## config.mk

```make
export PLATFORM = ihp-sg13g2
export DESIGN_NAME = mem_access_arbiter
export DESIGN_NICKNAME = d
export VERILOG_FILES = /design/src/rtl/mem_arb_pkg.sv /design/src/rtl/mem_arb_starve_cnt.sv /design/src/rtl/mem_access_arbiter.sv
export SDC_FILE = /design/constraint.sdc
export NUM_CORES = 1
export LEC_CHECK = 0
export ABC_CLOCK_PERIOD_IN_PS = 1300
export BUFFER_PORTS_ARGS = -buffer_cell sg13g2_buf_2
export CORE_ASPECT_RATIO = 0.7
export CORE_MARGIN = 24
export CORE_UTILIZATION = 43
export CTS_CLUSTER_DIAMETER = 150
export DETAILED_ROUTE_END_ITERATION = 6
export PLACE_DENSITY = 0.79
export SYNTH_ARGS = -nofsm -noshare
export SYNTH_HDL_FRONTEND = slang
export SYNTH_SLANG_ARGS = --single-unit
```

## constraint.sdc

```tcl
create_clock -name i_clock -period 1.3 [get_ports i_clock]
set_input_delay 0.325 -clock i_clock [delete_from_list [all_inputs] [get_ports i_clock]]
set_output_delay 0.325 -clock i_clock [all_outputs]
set_load 0.01 [all_outputs]
```

## src/rtl/mem_arb_pkg.sv

```systemverilog
// Shared types for the data-memory arbiter: FSM state and grant-select encodings.
package mem_arb_pkg;

  typedef enum logic {
    S_RUN  = 1'b0,
    S_HALT = 1'b1
  } arb_state_e;

  typedef enum logic [1:0] {
    GNT_NONE = 2'b00,
    GNT_PIPE = 2'b01,
    GNT_DBG  = 2'b10
  } gnt_sel_e;

  // Counter width able to hold 0..limit inclusive.
  function automatic int unsigned cnt_width(input int unsigned limit);
    return $clog2(limit + 1);
  endfunction

endpackage

```

## src/rtl/mem_arb_starve_cnt.sv

```systemverilog
// Saturating count of consecutive cycles the debug unit was denied the memory.
module mem_arb_starve_cnt
  import mem_arb_pkg::*;
#(
  parameter int unsigned STARVE_LIMIT = 4
) (
  input  logic i_clock,
  input  logic i_reset,
  input  logic i_inc,
  input  logic i_clr,
  output logic o_at_limit
);

  localparam int unsigned CntW = cnt_width(STARVE_LIMIT);

  logic [CntW-1:0] cnt_q;

  assign o_at_limit = (cnt_q == CntW'(STARVE_LIMIT));

  // Clear wins over increment; stop counting once the limit is reached.
  always_ff @(posedge i_clock or negedge i_reset) begin
    if (!i_reset) begin
      cnt_q <= '0;
    end else if (i_clr) begin
      cnt_q <= '0;
    end else if (i_inc && !o_at_limit) begin
      cnt_q <= cnt_q + 1'b1;
    end
  end

endmodule

```

## src/rtl/mem_access_arbiter.sv

```systemverilog
// Arbitrates the single-port data memory between the MEM stage and the debug unit.
// Pipeline has priority; a starvation counter forces a debug slot; a debug halt
// hands the memory exclusively to debug.
// Build option: MEMARB_DBG_WRITE_EN adds debug write capability (i_dbg_we/i_dbg_wdata).
module mem_access_arbiter
  import mem_arb_pkg::*;
#(
  parameter int unsigned DATA_WIDTH   = 32,
  parameter int unsigned ADDR_WIDTH   = 32,
  parameter int unsigned STARVE_LIMIT = 4
) (
  input  logic                  i_clock,
  input  logic                  i_reset,
  input  logic                  i_pipe_req,
  input  logic                  i_pipe_we,
  input  logic [ADDR_WIDTH-1:0] i_pipe_addr,
  input  logic [DATA_WIDTH-1:0] i_pipe_wdata,
  output logic                  o_pipe_stall,
  output logic [DATA_WIDTH-1:0] o_pipe_rdata,
  input  logic                  i_dbg_halt,
  output logic                  o_dbg_halted,
  input  logic                  i_dbg_req,
  input  logic [ADDR_WIDTH-1:0] i_dbg_addr,
`ifdef MEMARB_DBG_WRITE_EN
  input  logic                  i_dbg_we,
  input  logic [DATA_WIDTH-1:0] i_dbg_wdata,
`endif
  output logic                  o_dbg_gnt,
  output logic                  o_dbg_valid,
  output logic [DATA_WIDTH-1:0] o_dbg_rdata,
  output logic [ADDR_WIDTH-1:0] o_mem_addr,
  output logic [DATA_WIDTH-1:0] o_mem_wdata,
  output logic                  o_mem_we,
  input  logic [DATA_WIDTH-1:0] i_mem_rdata
);

  arb_state_e            state_q;
  gnt_sel_e              gnt_sel;
  logic                  at_limit;
  logic                  dbg_grant;
  logic                  pipe_grant;
  logic                  dbg_wr;
  logic [DATA_WIDTH-1:0] dbg_wdata;
  logic                  starve_inc;
  logic                  starve_clr;
  logic [ADDR_WIDTH-1:0] addr_hold_q;
  logic                  rd_pend_q;
  logic                  valid_q;
  logic [DATA_WIDTH-1:0] rdata_q;

`ifdef MEMARB_DBG_WRITE_EN
  assign dbg_wr    = i_dbg_we;
  assign dbg_wdata = i_dbg_wdata;
`else
  assign dbg_wr    = 1'b0;
  assign dbg_wdata = '0;
`endif

  // Grant decision for this cycle; nothing is granted while reset is held.
  always_comb begin
    dbg_grant  = 1'b0;
    pipe_grant = 1'b0;
    if (i_reset) begin
      if (state_q == S_HALT) begin
        dbg_grant = i_dbg_req;
      end else begin
        dbg_grant  = i_dbg_req & (~i_pipe_req | at_limit);
        pipe_grant = i_pipe_req & ~dbg_grant;
      end
    end
    if (dbg_grant) begin
      gnt_sel = GNT_DBG;
    end else if (pipe_grant) begin
      gnt_sel = GNT_PIPE;
    end else begin
      gnt_sel = GNT_NONE;
    end
  end

  // Memory port mux; the address parks on its last value when idle.
  always_comb begin
    o_mem_addr  = addr_hold_q;
    o_mem_wdata = '0;
    o_mem_we    = 1'b0;
    unique case (gnt_sel)
      GNT_PIPE: begin
        o_mem_addr  = i_pipe_addr;
        o_mem_wdata = i_pipe_wdata;
        o_mem_we    = i_pipe_we;
      end
      GNT_DBG: begin
        o_mem_addr  = i_dbg_addr;
        o_mem_wdata = dbg_wdata;
        o_mem_we    = dbg_wr;
      end
      default: begin
        o_mem_addr  = addr_hold_q;
        o_mem_wdata = '0;
        o_mem_we    = 1'b0;
      end
    endcase
  end

  // Starvation bookkeeping: count denied debug cycles in RUN, drop on any relief.
  assign starve_inc = (state_q == S_RUN) & i_dbg_req & pipe_grant;
  assign starve_clr = dbg_grant | ~i_dbg_req | ((state_q == S_RUN) & i_dbg_halt);

  mem_arb_starve_cnt #(
    .STARVE_LIMIT(STARVE_LIMIT)
  ) u_starve_cnt (
    .i_clock   (i_clock),
    .i_reset   (i_reset),
    .i_inc     (starve_inc),
    .i_clr     (starve_clr),
    .o_at_limit(at_limit)
  );

  // Combinational outputs are forced low while reset is asserted.
  assign o_pipe_stall = i_reset & i_pipe_req & ~pipe_grant;
  assign o_pipe_rdata = {DATA_WIDTH{i_reset}} & i_mem_rdata;
  assign o_dbg_gnt    = dbg_grant;
  assign o_dbg_halted = (state_q == S_HALT);
  assign o_dbg_valid  = valid_q;
  assign o_dbg_rdata  = rdata_q;

  // FSM, parked address and the two-stage debug read return.
  always_ff @(posedge i_clock or negedge i_reset) begin
    if (!i_reset) begin
      state_q     <= S_RUN;
      addr_hold_q <= '0;
      rd_pend_q   <= 1'b0;
      valid_q     <= 1'b0;
      rdata_q     <= '0;
    end else begin
      state_q     <= i_dbg_halt ? S_HALT : S_RUN;
      addr_hold_q <= o_mem_addr;
      rd_pend_q   <= dbg_grant & ~dbg_wr;
      valid_q     <= rd_pend_q;
      if (rd_pend_q) begin
        rdata_q <= i_mem_rdata;
      end
    end
  end

endmodule

```

# After elaboration in Yosys (flattened, before gate mapping)
# Index checks and enable logic that the tools add are counted.
op_classes:
  addsub: 1
  n_mul: 0
  div_mod_pow: 0
  n_lt_le_gt_ge: 0
  n_eq_ne: 3
  n_shift: 0
  mux: 12
  bitwise: 16
  n_reduce_logical: 3
op_table:
  columns: ["op", "count"]
  rows:
  - ["one-hot mux 32 bit (2 select lines)", 1]
  - ["AND 32 bit", 1]
  - ["2-to-1 mux 32 bit", 1]
  - ["AND 1 bit", 7]
  - ["2-to-1 mux 1 bit", 7]
  - ["2-to-1 mux 3 bit", 2]
  - ["inverter 1 bit", 5]
  - ["adder 3 x 1 -> 3 bit (second input constant)", 1]
  - ["equality test 3 bit (second input constant)", 1]
  - ["OR 1 bit", 3]
  - ["equality test 2 x 1 -> 1 bit (second input constant)", 1]
  - ["equality test 2 bit (second input constant)", 1]
  - ["2-to-1 mux 2 bit", 1]
  - ["nonzero test 2 bit", 1]
  - ["logical AND 1 bit", 1]
  - ["logical NOT 1 bit", 1]
word_totals:
  regBits: 70
  latchBits: 0
  mem_bits_rw: 0
  romBits: 0
  input_bits: 134
  output_inout_bits: 133
  elab_cells: 41
  n_memories: 0

# Depth between registers and ports, before layout
# Gate-level depths: netlist of run 1.
depth:
  word_depth: 11
  mapped_depth: 7
  ltp_nobuf: 4

# Hierarchy
# From an unflattened synthesis of run 1, not the netlist that was laid out.
unflattened:
  cells_unflattened: 311
  area_unflattened_um2: 6055.3
modules_own_cells:
  columns: ["mod", "n_inst", "cells_each", "area_each_um2", "seq_area_each_um2"]
  rows:
  - ["mem_access_arbiter", 1, 297, 5801.2, 3282.2]
  - ["mem_arb_starve_cnt", 1, 14, 254.0, 147.0]

# Worst setup path before layout of run 1
# OpenSTA, ideal clock, no wires.
synth_path:
  path_kind: "input to output"
  start: "input i_pipe_req"
  end: "output o_mem_addr[10]"
  arrival_time_ps: 870
  required_time_ps: 975
  slack_ps: 105
  path_stages: 6
  n_path_buf: 2
  path_cell_list: "nor2b_1 > o21ai_1 > buf_2 > buf_4 > a22oi_1 > nand2_1"
synth_between:
  elab_chain_cells: 11
  word_cells_on_any_way: 14
  cone_classes: "eq/ne (2); mux (7); bitwise (5)"
synth_lines:
  columns: ["item", "line", "text"]
  rows:
  - ["from (decl)", "mem_access_arbiter.sv:14", "input logic i_pipe_req,"]
  - ["inverter 1 bit", "mem_access_arbiter.sv:67", "dbg_grant = i_dbg_req & (~i_pipe_req | at_limit);"]
  - ["OR 1 bit", "mem_access_arbiter.sv:67", null]
  - ["AND 1 bit", "mem_access_arbiter.sv:67", null]
  - ["inverter 1 bit", "mem_access_arbiter.sv:68", "pipe_grant = i_pipe_req & ~dbg_grant;"]
  - ["AND 1 bit", "mem_access_arbiter.sv:68", null]
  - ["2-to-1 mux 1 bit", "mem_access_arbiter.sv:64", "if (state_q == S_HALT) begin"]
  - ["2-to-1 mux 1 bit", "mem_access_arbiter.sv:63", "if (i_reset) begin"]
  - ["2-to-1 mux 1 bit", "mem_access_arbiter.sv:73", "end else if (pipe_grant) begin"]
  - ["2-to-1 mux 2 bit *", "mem_access_arbiter.sv:71", "if (dbg_grant) begin"]
  - ["equality test 2 bit / equality test 2 x 1 -> 1 bit (equally long branches)", "mem_access_arbiter.sv:85", "unique case (gnt_sel)"]
  - ["one-hot mux 32 bit (2 select lines) *", "mem_access_arbiter.sv:85", null]
  - ["to (decl)", "mem_access_arbiter.sv:31", "output logic [ADDR_WIDTH-1:0] o_mem_addr,"]
# Every way passes the cells marked *; elsewhere a longest branch is shown, timed or not.

# Worst setup path in the final report of run 1
layout_path:
  start: "register state_q, in the netlist o_dbg_halted"
  end: "output o_mem_addr[14]"
layout_between:
  elab_chain_cells: 6
  word_cells_on_any_way: 9
  cone_classes: "eq/ne (2); mux (7)"
layout_lines:
  columns: ["item", "line", "text"]
  rows:
  - ["from (decl)", "mem_access_arbiter.sv:37", "arb_state_e state_q;"]
  - ["from (signal assigned)", "mem_access_arbiter.sv:135", "state_q <= i_dbg_halt ? S_HALT : S_RUN;"]
  - ["2-to-1 mux 1 bit", "mem_access_arbiter.sv:64", null]
  - ["2-to-1 mux 1 bit", "mem_access_arbiter.sv:63", null]
  - ["2-to-1 mux 1 bit", "mem_access_arbiter.sv:73", null]
  - ["2-to-1 mux 2 bit *", "mem_access_arbiter.sv:71", null]
  - ["equality test 2 bit / equality test 2 x 1 -> 1 bit (equally long branches)", "mem_access_arbiter.sv:85", null]
  - ["one-hot mux 32 bit (2 select lines) *", "mem_access_arbiter.sv:85", null]
# Marked as above.

==> results.md, run 1 <==
* CTS clk-pin slew, worst paths at 30 ps
* Fmax at 619 MHz
* Worst Setup Path Type: reg2out
* Hold Buf Count CTS at 0
* Static Leak at 0.283 µW
* Hpwl dp at 17800 µm
* Share of cells above drive strength 1 at 50.0%
* Yosys reg bits at 70
* Non-filler instance count after layout at 726
* PortBufs at 266
* Inst Count DP at 637
* Power per cell area at 673 nW/µm²
* Hold WS at 133 ps
* First-pass GRT wire length at 33100 µm
* DRC Markers at 0
* CTS root buf: buf_8
* Syn nets at 455
* Commonest non-fill, non-tap cell in the layout: buf_2
* Initial antenna violation count at 0
* Unrepaired setup endpoints after global routing: yes
* Vias per inst at 5.50
* Number of global-route vias before repair at 4080
* Core Area at 13400 µm²
* Clock sink total at 70
* Max cap viols at 0
* Post-synth top area share at 56.8%
* Area leader, netlist: dfrbpq_1
* P&R area growth vs syn at 79.9%
* DIE HEIGHT at 147 µm
* TritonCTS clock tree: built
* Largest net degree at the start of global routing at 17
* Worst skew pair latency at 290 ps
* GRT overflow at 0
* Largest cells by area after synthesis: dfrbpq_1 (57%), and2_1 (10%), mux2_1 (9.6%), a22oi_1 (5.8%), nand3_1 (4.8%)
* Vias at 3995
* First-pass detailed-route iteration total at 4
* Tap cell count at 0
* Sequential share of the synthesized area at 56.8%
* Endpoints failing hold at 0
* # setup viols final at 68
* GR Util All Layers at 10.9%
* Rows at 25
* Critical path data required time at 980 ps
* Min Tclk post-route at 1610 ps
* Longest Clk Path Bufs at 2
* Hold Path Class: in2reg
* Post-synth design cell area at 6040 µm²
* Data arrival, critical path at 1290 ps
* First DRT Iteration DRCs at 231
* Post-Route WL at 23900 µm
* Worst VDD drop at 9.25 mV
* Syn_area_per_cell at 18.8 µm²
* Num CTS Buffers at 17
* Final Max Tran Viols at 0
* Max Fanout on Critical Path at 7
* Failing checks: fanout limit, setup timing
* Status: finished with violations
* Antenna cells at 0
* Setup ws final at -314 ps
* Endpoint type of the worst setup path: primary output
* Skew final at 2.71 ps
* Initial core utilization at 45.1%
* Worst-Margin Slew at 263 ps
* Fin nets at 852
* Max-fanout violation count at 1
* Die Wd at 190 µm
* Relative slew slack at 89.5%
* Routed length per instance at 32.9 µm
* Die area at 27900 µm²
* Place WS at -185 ps
* Cells after synthesis at 321
* H-tree levels at 4
* Final Wtd Congestion at 0.656
* Period utilisation layout at 124%
* Detail Route Antenna Nets at 0
* Synth unique cells at 22
* Crit path launch type: register
* Synth Warn # at 1
* Most frequent cells in the layout: buf_2 (284), buf_1 (79), dfrbpq_1 (67)
* I/O Pins at 267
==> routing by layer <==
metal,global-route usage (%),wire length [µm],vias to the layer above,share of wire (%)
Metal1,-,-,1962,-
Metal2,29.2,13300,1912,56
Metal5,0,0,-,0
Metal3,16.0,9710,121,41
Metal4,0.0321,868,0,3.6
==> report_power, final <==
group          total [µW]  switching (µW)  internal, µW
sequential           3380            94.3          3290
combinational        1280             568           710
clock                2650             793          1860
==> critical path: stages, from the launching register on <==
cell and delay (ps):
dfrbpq_2 200, nand3b_1 150, a21oi_2 150, buf_8 130
buf_1 70, buf_2 80, a22oi_1 60, nand2_1 70
buf_2 100
==> cell type report <==
| class | count | area, µm² |
|---|---|---|
| Clock inverter | 10 | 54.4 |
| Timing Repair Buffer | 406 | 4250 |
| Multi-Input combinational cell | 220 | 2360 |
| Sequential cell | 70 | 3430 |
| Clock buffer | 17 | 749 |
| Inverter | 3 | 16.3 |
| Fill cell | 502 | 2520 |
==> state kept, by name (all words and copies together), names as in the netlist <==
name	cells
addr_hold_q	32
o_dbg_rdata	32
u_starve_cnt.cnt_q	3
o_dbg_halted	1
o_dbg_valid	1
rd_pend_q	1
==> synthesized netlist by cell type <==
cell	number
xor2_1	1
a21oi_2	1
or3_1	1
a22oi_1	32
nor2_1	1
buf_4	4
mux2_1	32
nor2b_1	3
nand3_1	32
a21o_1	1
a21oi_1	3
nand4_1	2
o21ai_1	4
dfrbpq_1	70
buf_8	2
buf_2	13
inv_1	3
buf_1	9
nand3b_1	1
and2_1	67
nand2_1	35
nand2b_1	4
==> what timing repair did <==
item | CTS | global route
pin swaps | 56 | 38
resized for setup | 52 | 49
setup endpoints to repair | 96 | 99
setup buffers | 71 | 38
==> path summary, 6_finish.rpt <==
kind / slack, ps / to / depth (start not counted) / startpoint
worst max-delay path: -310 / o_mem_addr[14] / 8 / o_dbg_halted
worst min-delay path: 130 / o_dbg_halted / 1 / i_dbg_halt
worst max register to register: -220 / addr_hold_q[13] / 15 / o_dbg_halted
worst min register to register: 320 / o_dbg_rdata[0] / 1 / o_dbg_rdata[0]
max in group asynchronous: 320 / rd_pend_q / 7 / i_reset
min in group asynchronous: 530 / o_dbg_rdata[31] / 4 / i_reset
==> logic make-up (layout without fill, tap and decap cells) <==
group / count (synthesis) / after routing / share of synthesized area (%)
buf+inv: 31 / 436 / 5.05
xor+xnor: 1 / 1 / 0.240
flops: 70 / 70 / 56.8
compound gates: 41 / 41 / 7.25
mux: 32 / 32 / 9.62
simple gates: 146 / 146 / 21.0
==> stage by stage <==
stage	TNS, ps	util, %	instance area, µm²	power, µW
2_1_floorplan	0	-	6040	3770
5_1_grt	-21420	81.2	10900	7560
3_5_place_dp	-12550	67.3	9000	4420
4_1_cts	-16430	79.6	10700	7240
6_report	-15780	81.2	10900	7310
3_3_place_gp	-6980	67.2	8990	4390
No activity file was read; power rests on OpenSTA's default activity.
==> inputs of run 2 (changes only) <==
--- a/config.mk
+++ b/config.mk
@@ -5,11 +5,12 @@
 export SDC_FILE = /design/constraint.sdc
 export NUM_CORES = 1
 export LEC_CHECK = 0
+export ABC_AREA = 1
 export ABC_CLOCK_PERIOD_IN_PS = 1300
 export BUFFER_PORTS_ARGS = -buffer_cell sg13g2_buf_2
 export CORE_ASPECT_RATIO = 0.7
 export CORE_MARGIN = 24
-export CORE_UTILIZATION = 43
+export CORE_UTILIZATION = 44
 export CTS_CLUSTER_DIAMETER = 150
 export DETAILED_ROUTE_END_ITERATION = 6
 export PLACE_DENSITY = 0.79
==> run 2 against run 1 <==
Net effect:
- the run still ends with fanout limit, setup timing unresolved
- utilization grew 7.8 points
- critical path depth grew 4
- clock-buffer cell count stayed put
- register-to-register slack lost 240 ps
- sequential share of layout area down 4.7 points
- final cell count grew 18%
- cell area is 17% higher
- clock skew grew 9.2 ps
- die area is 4.7% higher
- flip-flop and latch count unchanged
- sequential power up 1%
- critical path type unchanged
- critical endpoint is now o_mem_addr[18]
==> results.md, run 2 <==
* Worst skew pair latency at 300 ps
* First-pass detailed-route iteration total at 7
* Fmax at 546 MHz
* Rows at 26
* Worst Hold Path EP: o_dbg_halted
* Die Wd at 194 µm
* Status: finished with violations
* Data arrival, critical path at 1510 ps
* Filler instances at 361
* Final Util at 89.0%
* Post-synth design cell area at 6590 µm²
* Clock sink total at 70
* Hold Buf Count CTS at 0
* Largest cells by area after synthesis: dfrbpq_1 (52%), nor2b_1 (13%), nand3_1 (9.2%), mux2_1 (8.8%), nand2_1 (7.8%)
* Metal2 Wirelength at 17700 µm
* RR Endpoint: addr_hold_q[2]
* Skew final at 11.9 ps
* Worst-Margin Slew at 290 ps
* Period utilisation layout at 141%
* Startpoint of the worst register-to-register path: u_starve_cnt.cnt_q[0]
* First DRT Iteration DRCs at 548
* Tap cell count at 0
* Place WS at -331 ps
* Power per cell area at 616 nW/µm²
* Setup ws final at -532 ps
* Unrepaired setup endpoints after global routing: yes
* # setup viols final at 76
* Largest net degree at the start of global routing at 17
* Sum of negative setup slack at -23970 ps
* Sequential share of the synthesized area at 52.0%
* Syn_area_per_cell at 15.9 µm²
* Hold Path Depth at 1
* Worst path cell trace: nor2_2 -> buf_2 -> nand2_2 -> nand2_2 -> nand3_1 -> buf_4 -> buf_16 -> buf_16 -> nor2b_1 -> nor2b_1 -> nand2_1 -> buf_2
* Crit path launch type: register
* Relative slew slack at 88.4%
* Ys flop type: dfrbpq_1
* Post-Route WL at 32200 µm
* Min Tclk post-route at 1830 ps
* Slowest CP cell: dfrbpq_2
* Synth top cells by count: nor2b_1 (97), nand2_1 (71), dfrbpq_1 (70), nand3_1 (67), inv_1 (37)
* Vias per inst at 6.21
* Worst reg-to-reg path cell count at 18
* Vias at 5308
* Max cap viols at 0
* Metal3 routed WL at 10400 µm
* Count leader, synth: nor2b_1
* Hold Path Class: in2reg
* H-tree levels at 4
* Critical path data required time at 980 ps
* I/O Pins at 267
* Endpoints failing hold at 0
* Hold Crit Start: i_dbg_halt
* Worst VDD drop at 15.7 mV
* Worst Setup Path Type: reg2out
* Initial core utilization at 46.0%
* Num CTS Buffers at 17
* Yosys reg bits at 70
* Routed length per instance at 37.6 µm
* Synth Warn # at 1
* Max Fanout on Critical Path at 8
* Core Area at 14300 µm²
* Final Max Tran Viols at 0
* PortBufs at 266
* Number of global-route vias before repair at 4639
* First-pass GRT wire length at 36700 µm
* DRC Markers at 0
* CP max stage delay at 190 ps
* Die area at 29200 µm²
* Synth unique cells at 15
* Max-fanout violation count at 1
* Metal4 WL post-DR at 4020 µm
* Detail Route Antenna Nets at 0
* Hpwl dp at 19200 µm
* Antenna cells at 0
* CTS clk-pin slew, worst paths at 30 ps
* DR top layer: Metal5
* Endpoint type of the worst setup path: primary output
* DIE HEIGHT at 150 µm
* Register-to-Register Setup Slack at -460 ps
* Fin nets at 981
* Area leader, netlist: dfrbpq_1
* Cells after synthesis at 415
* GR Util All Layers at 11.5%
* Most frequent cells in the layout: buf_2 (257), buf_1 (111), nand3_1 (67), dfrbpq_1 (67), nor2b_2 (62)
* CTS root buf: buf_8
* Initial antenna violation count at 0
* Failing checks: fanout limit, setup timing
* Static Leak at 0.277 µW
* Final Wtd Congestion at 0.562
* Share of cells above drive strength 1 at 52.5%
* Post-synth top area share at 52.0%
* Commonest non-fill, non-tap cell in the layout: buf_2
* Syn nets at 549
* P&R area growth vs syn at 93.6%
* TritonCTS clock tree: built
* GRT overflow at 0
* Longest Clk Path Bufs at 2
[run 2: cell count changes after synthesis, sizes merged, moves of 3 or more]
cell | before | now
and2 | 67 | 0
nor2b | 3 | 97
a22oi | 32 | 0
nand2b | 4 | 0
o21ai | 4 | 1
nand3 | 32 | 67
inv | 3 | 37
nand2 | 35 | 71
nor2 | 1 | 4
[run 2: power by group]
part / internal, µW / total, µW / switching (µW)
clock network: 1860 / 2720 / 855
registers: 3310 / 3430 / 116
logic: 957 / 1710 / 750
[run 2: per-stage QoR]
step,hold slack (ps),cells,power (µW),cell area [µm²]
4_1_cts,128,846,7440,11700
3_5_place_dp,297,757,4580,9830
3_3_place_gp,295,756,4530,9820
5_1_grt,115,855,8070,12800
2_1_floorplan,191,415,3860,6640
6_report,136,855,7860,12800
[run 2: timing repair]
item	in CTS	in global routing
pin swaps	12	28
setup buffers	64	40
endpoints found under the setup margin	104	102
gates cloned	0	0
gates resized for setup	84	126
[run 2: area by class of cell]
class                      count  area [µm²]  share of cell area (%)
timing repair buffer         442        5260                    41.3
multi-input combinational    279        3040                    23.8
clock buffer                  17         749                    5.87
sequential                    70        3430                    26.9
clock inverter                10        54.4                   0.427
inverter                      37         214                    1.68
[run 2: worst max-delay path by stage]
stage | start | to | slack (ps) | depth (start not counted)
global route | u_starve_cnt.cnt_q[1] | o_mem_addr[18] | -580 | 12
finish | u_starve_cnt.cnt_q[0] | o_mem_addr[18] | -530 | 12
floorplan | i_reset | o_mem_wdata[10] | 0.4 | 7
detailed placement | i_reset | addr_hold_q[3] | -330 | 7
global placement | i_pipe_req | o_mem_addr[22] | -190 | 11
CTS | u_starve_cnt.cnt_q[1] | o_mem_addr[17] | -340 | 11
[run 2: cells by family after synthesis]
kind of cell,Yosys count,share of synthesized area (%)
AOI/OAI and AO/OA,4,0.551
xor gates and xnor gates,2,0.441
buffers and inverters,66,6.88
DFF,70,52.0
muxes,32,8.81
and+or+nand+nor,241,31.3
[run 2: per-layer routing]
metal / track usage [%] / vias to the layer above
Metal3: 14.1 / 485
Metal5: 0 / -
Metal1: - / 2245
Metal4: 0.328 / 10
Metal2: 34.2 / 2568
[run 2: critical path: cells and delay by family (launching register included)]
family | cells | cell delay (ps)
flops | 1 | 190
simple gates | 7 | 520
buf+inv | 5 | 490
==> inputs of run 3 (changes only) <==
--- a/config.mk
+++ b/config.mk
@@ -14,6 +14,7 @@
 export CTS_CLUSTER_DIAMETER = 150
 export DETAILED_ROUTE_END_ITERATION = 6
 export PLACE_DENSITY = 0.79
+export SKIP_CTS_REPAIR_TIMING = 1
 export SYNTH_ARGS = -nofsm -noshare
 export SYNTH_HDL_FRONTEND = slang
 export SYNTH_SLANG_ARGS = --single-unit
==> run 3 against run 2 <==
Net effect:
- the flow still finishes with violations (fanout limit, setup timing)
- fmax increased by 9.9%
- critical path depth unchanged
- first-iteration DRC count decreased by 54%
- sequential power about the same
- critical path type unchanged
- global-route usage decreased by 1.4 points
- wire length decreased by 22%
- clock power decreased by 3%
- setup slack improved by 170 ps
- combinational power decreased by 15%
- hold slack improved by 1.3 ps
==> results.md, run 3 (synthesis results as in run 2) <==
* Status: finished with violations
* Failing checks: fanout limit, setup timing
* Hold Path Class: in2reg
* Worst-Margin Slew at 254 ps
* GRT overflow at 0
* Metal2 Wirelength at 15300 µm
* First-pass GRT wire length at 32600 µm
* Max Fanout on Critical Path at 8
* Critical path data required time at 980 ps
* Routed length per instance at 31.0 µm
* FF+latch area at 3430 µm²
* Tap cell count at 0
* Metal4 WL post-DR at 1010 µm
* Core Area at 14300 µm²
* Vias at 4360
* Slowest CP cell: dfrbpq_2
* Worst path cell trace: nor2_2 -> buf_2 -> nand2_2 -> nand2_2 -> nand3_1 -> buf_4 -> buf_8 -> buf_8 -> nor2b_2 -> nor2b_1 -> nand2_2 -> buf_8
* Register-to-Register Setup Slack at 70 ps
* First-pass detailed-route iteration total at 4
* Placed Instance Area at 9830 µm²
* Longest Clk Path Bufs at 2
* Post-route cell area at 11800 µm²
* Initial antenna violation count at 0
* Max-fanout violation count at 1
* DRC Markers at 0
* Inst Count DP at 757
* CP max stage delay at 190 ps
* Commonest non-fill, non-tap cell in the layout: buf_2
* TritonCTS clock tree: built
* Clock sink total at 70
* Min Tclk post-route at 1670 ps
* Post-Route WL at 25100 µm
* Non-filler instance count after layout at 807
* CTS clk-pin slew, worst paths at 30 ps
* Period utilisation layout at 128%
* PortBufs at 266
* Detail Route Antenna Nets at 0
* Metal3 routed WL at 8680 µm
* Initial core utilization at 46.0%
* Fmax at 600 MHz
* Antenna cells at 0
* GR Util All Layers at 10.2%
* Most frequent cells in the layout: buf_2 (263), buf_1 (74), nand3_1 (67), dfrbpq_1 (67), nor2b_2 (51)
* Endpoint type of the worst setup path: primary output
* # setup viols final at 67
* Setup ws final at -366 ps
* Max cap viols at 0
* Filler instances at 522
* Rows at 26
* Worst VDD drop at 10.4 mV
* Number of global-route vias before repair at 4278
* CP Buf/Inv Count at 5
* Worst Setup Path Type: reg2out
* Fin nets at 933
* Die area at 29200 µm²
* Share of cells above drive strength 1 at 51.4%
* P&R area growth vs syn at 79.4%
* Vias per inst at 5.40
* Power per cell area at 635 nW/µm²
* DIE HEIGHT at 150 µm
* CTS root buf: buf_8
* Final Max Tran Viols at 0
* Die Wd at 194 µm
* Relative slew slack at 89.9%
* Endpoints failing hold at 0
* Worst skew pair latency at 290 ps
* Data arrival, critical path at 1340 ps
* Static Leak at 0.295 µW
* Skew final at 8.37 ps
* Final Wtd Congestion at 0.562
* Crit path launch type: register
* Largest net degree at the start of global routing at 17
* Hpwl dp at 19200 µm
* First DRT Iteration DRCs at 254
* H-tree levels at 4
* I/O Pins at 267
* Area of the multi-input gates at 2970 µm²
* Num CTS Buffers at 17
* Family with the most delay on the worst path: buffers and inverters
* Unrepaired setup endpoints after global routing: yes
* Place WS at -331 ps
-- run 3: path summary, 6_finish.rpt --
kind	startpoint	endpoint	depth (start not counted)
setup / recovery	u_starve_cnt.cnt_q[1]	o_mem_addr[23]	12
hold / removal	i_dbg_halt	o_dbg_halted	1
setup reg to reg	u_starve_cnt.cnt_q[1]	addr_hold_q[17]	13
hold reg to reg	addr_hold_q[6]	addr_hold_q[6]	2
max in group asynchronous	i_reset	addr_hold_q[31]	7
min in group asynchronous	i_reset	o_dbg_rdata[28]	4
-- run 3: routing by layer --
layer	vias up	track usage (%)	part of all wire (%)
Metal1	2143	-	-
Metal5	-	0	0.092
Metal2	2081	29.7	61
Metal3	132	12.9	35
Metal4	4	0.0312	4.0
-- run 3: final cells by class --
cell class	count	share of cell area (%)
clock buffer	17	6.34
inverter	37	1.72
sequential	70	29.1
multi-input combinational	279	25.1
clock inverter	10	0.460
timing repair buffer	394	37.3
-- run 3: per-stage QoR --
| stage | util, % | hold WS (ps) | total power, µW | setup TNS (ps) |
|---|---|---|---|---|
| after CTS | 74.1 | 128 | 7250 | -22520 |
| after detailed placement | 68.5 | 297 | 4580 | -18550 |
| final | 82.4 | 137 | 7510 | -16960 |
| after global routing | 82.4 | 122 | 7770 | -22170 |
| after global placement | 68.5 | 295 | 4530 | -10380 |
| after floorplan | - | 191 | 3860 | 0 |
-- run 3: power breakdown --
group / internal (µW) / switching [µW]
sequential: 3310 / 99.2
combinational: 823 / 624
clock: 1860 / 785
total: 6000 / 1510
-- run 3: worst reg2reg max path, stage delays in order, from the launching register on --
cell      delay, ps
dfrbpq_2        190
nor2_2           60
buf_2            80
nand2_2          50
nand2_2          40
nand3_1          70
buf_4           100
buf_8            90
buf_8            90
nor2b_2          60
nor2b_2          50
nand2_2          50
buf_1           100
buf_1            90
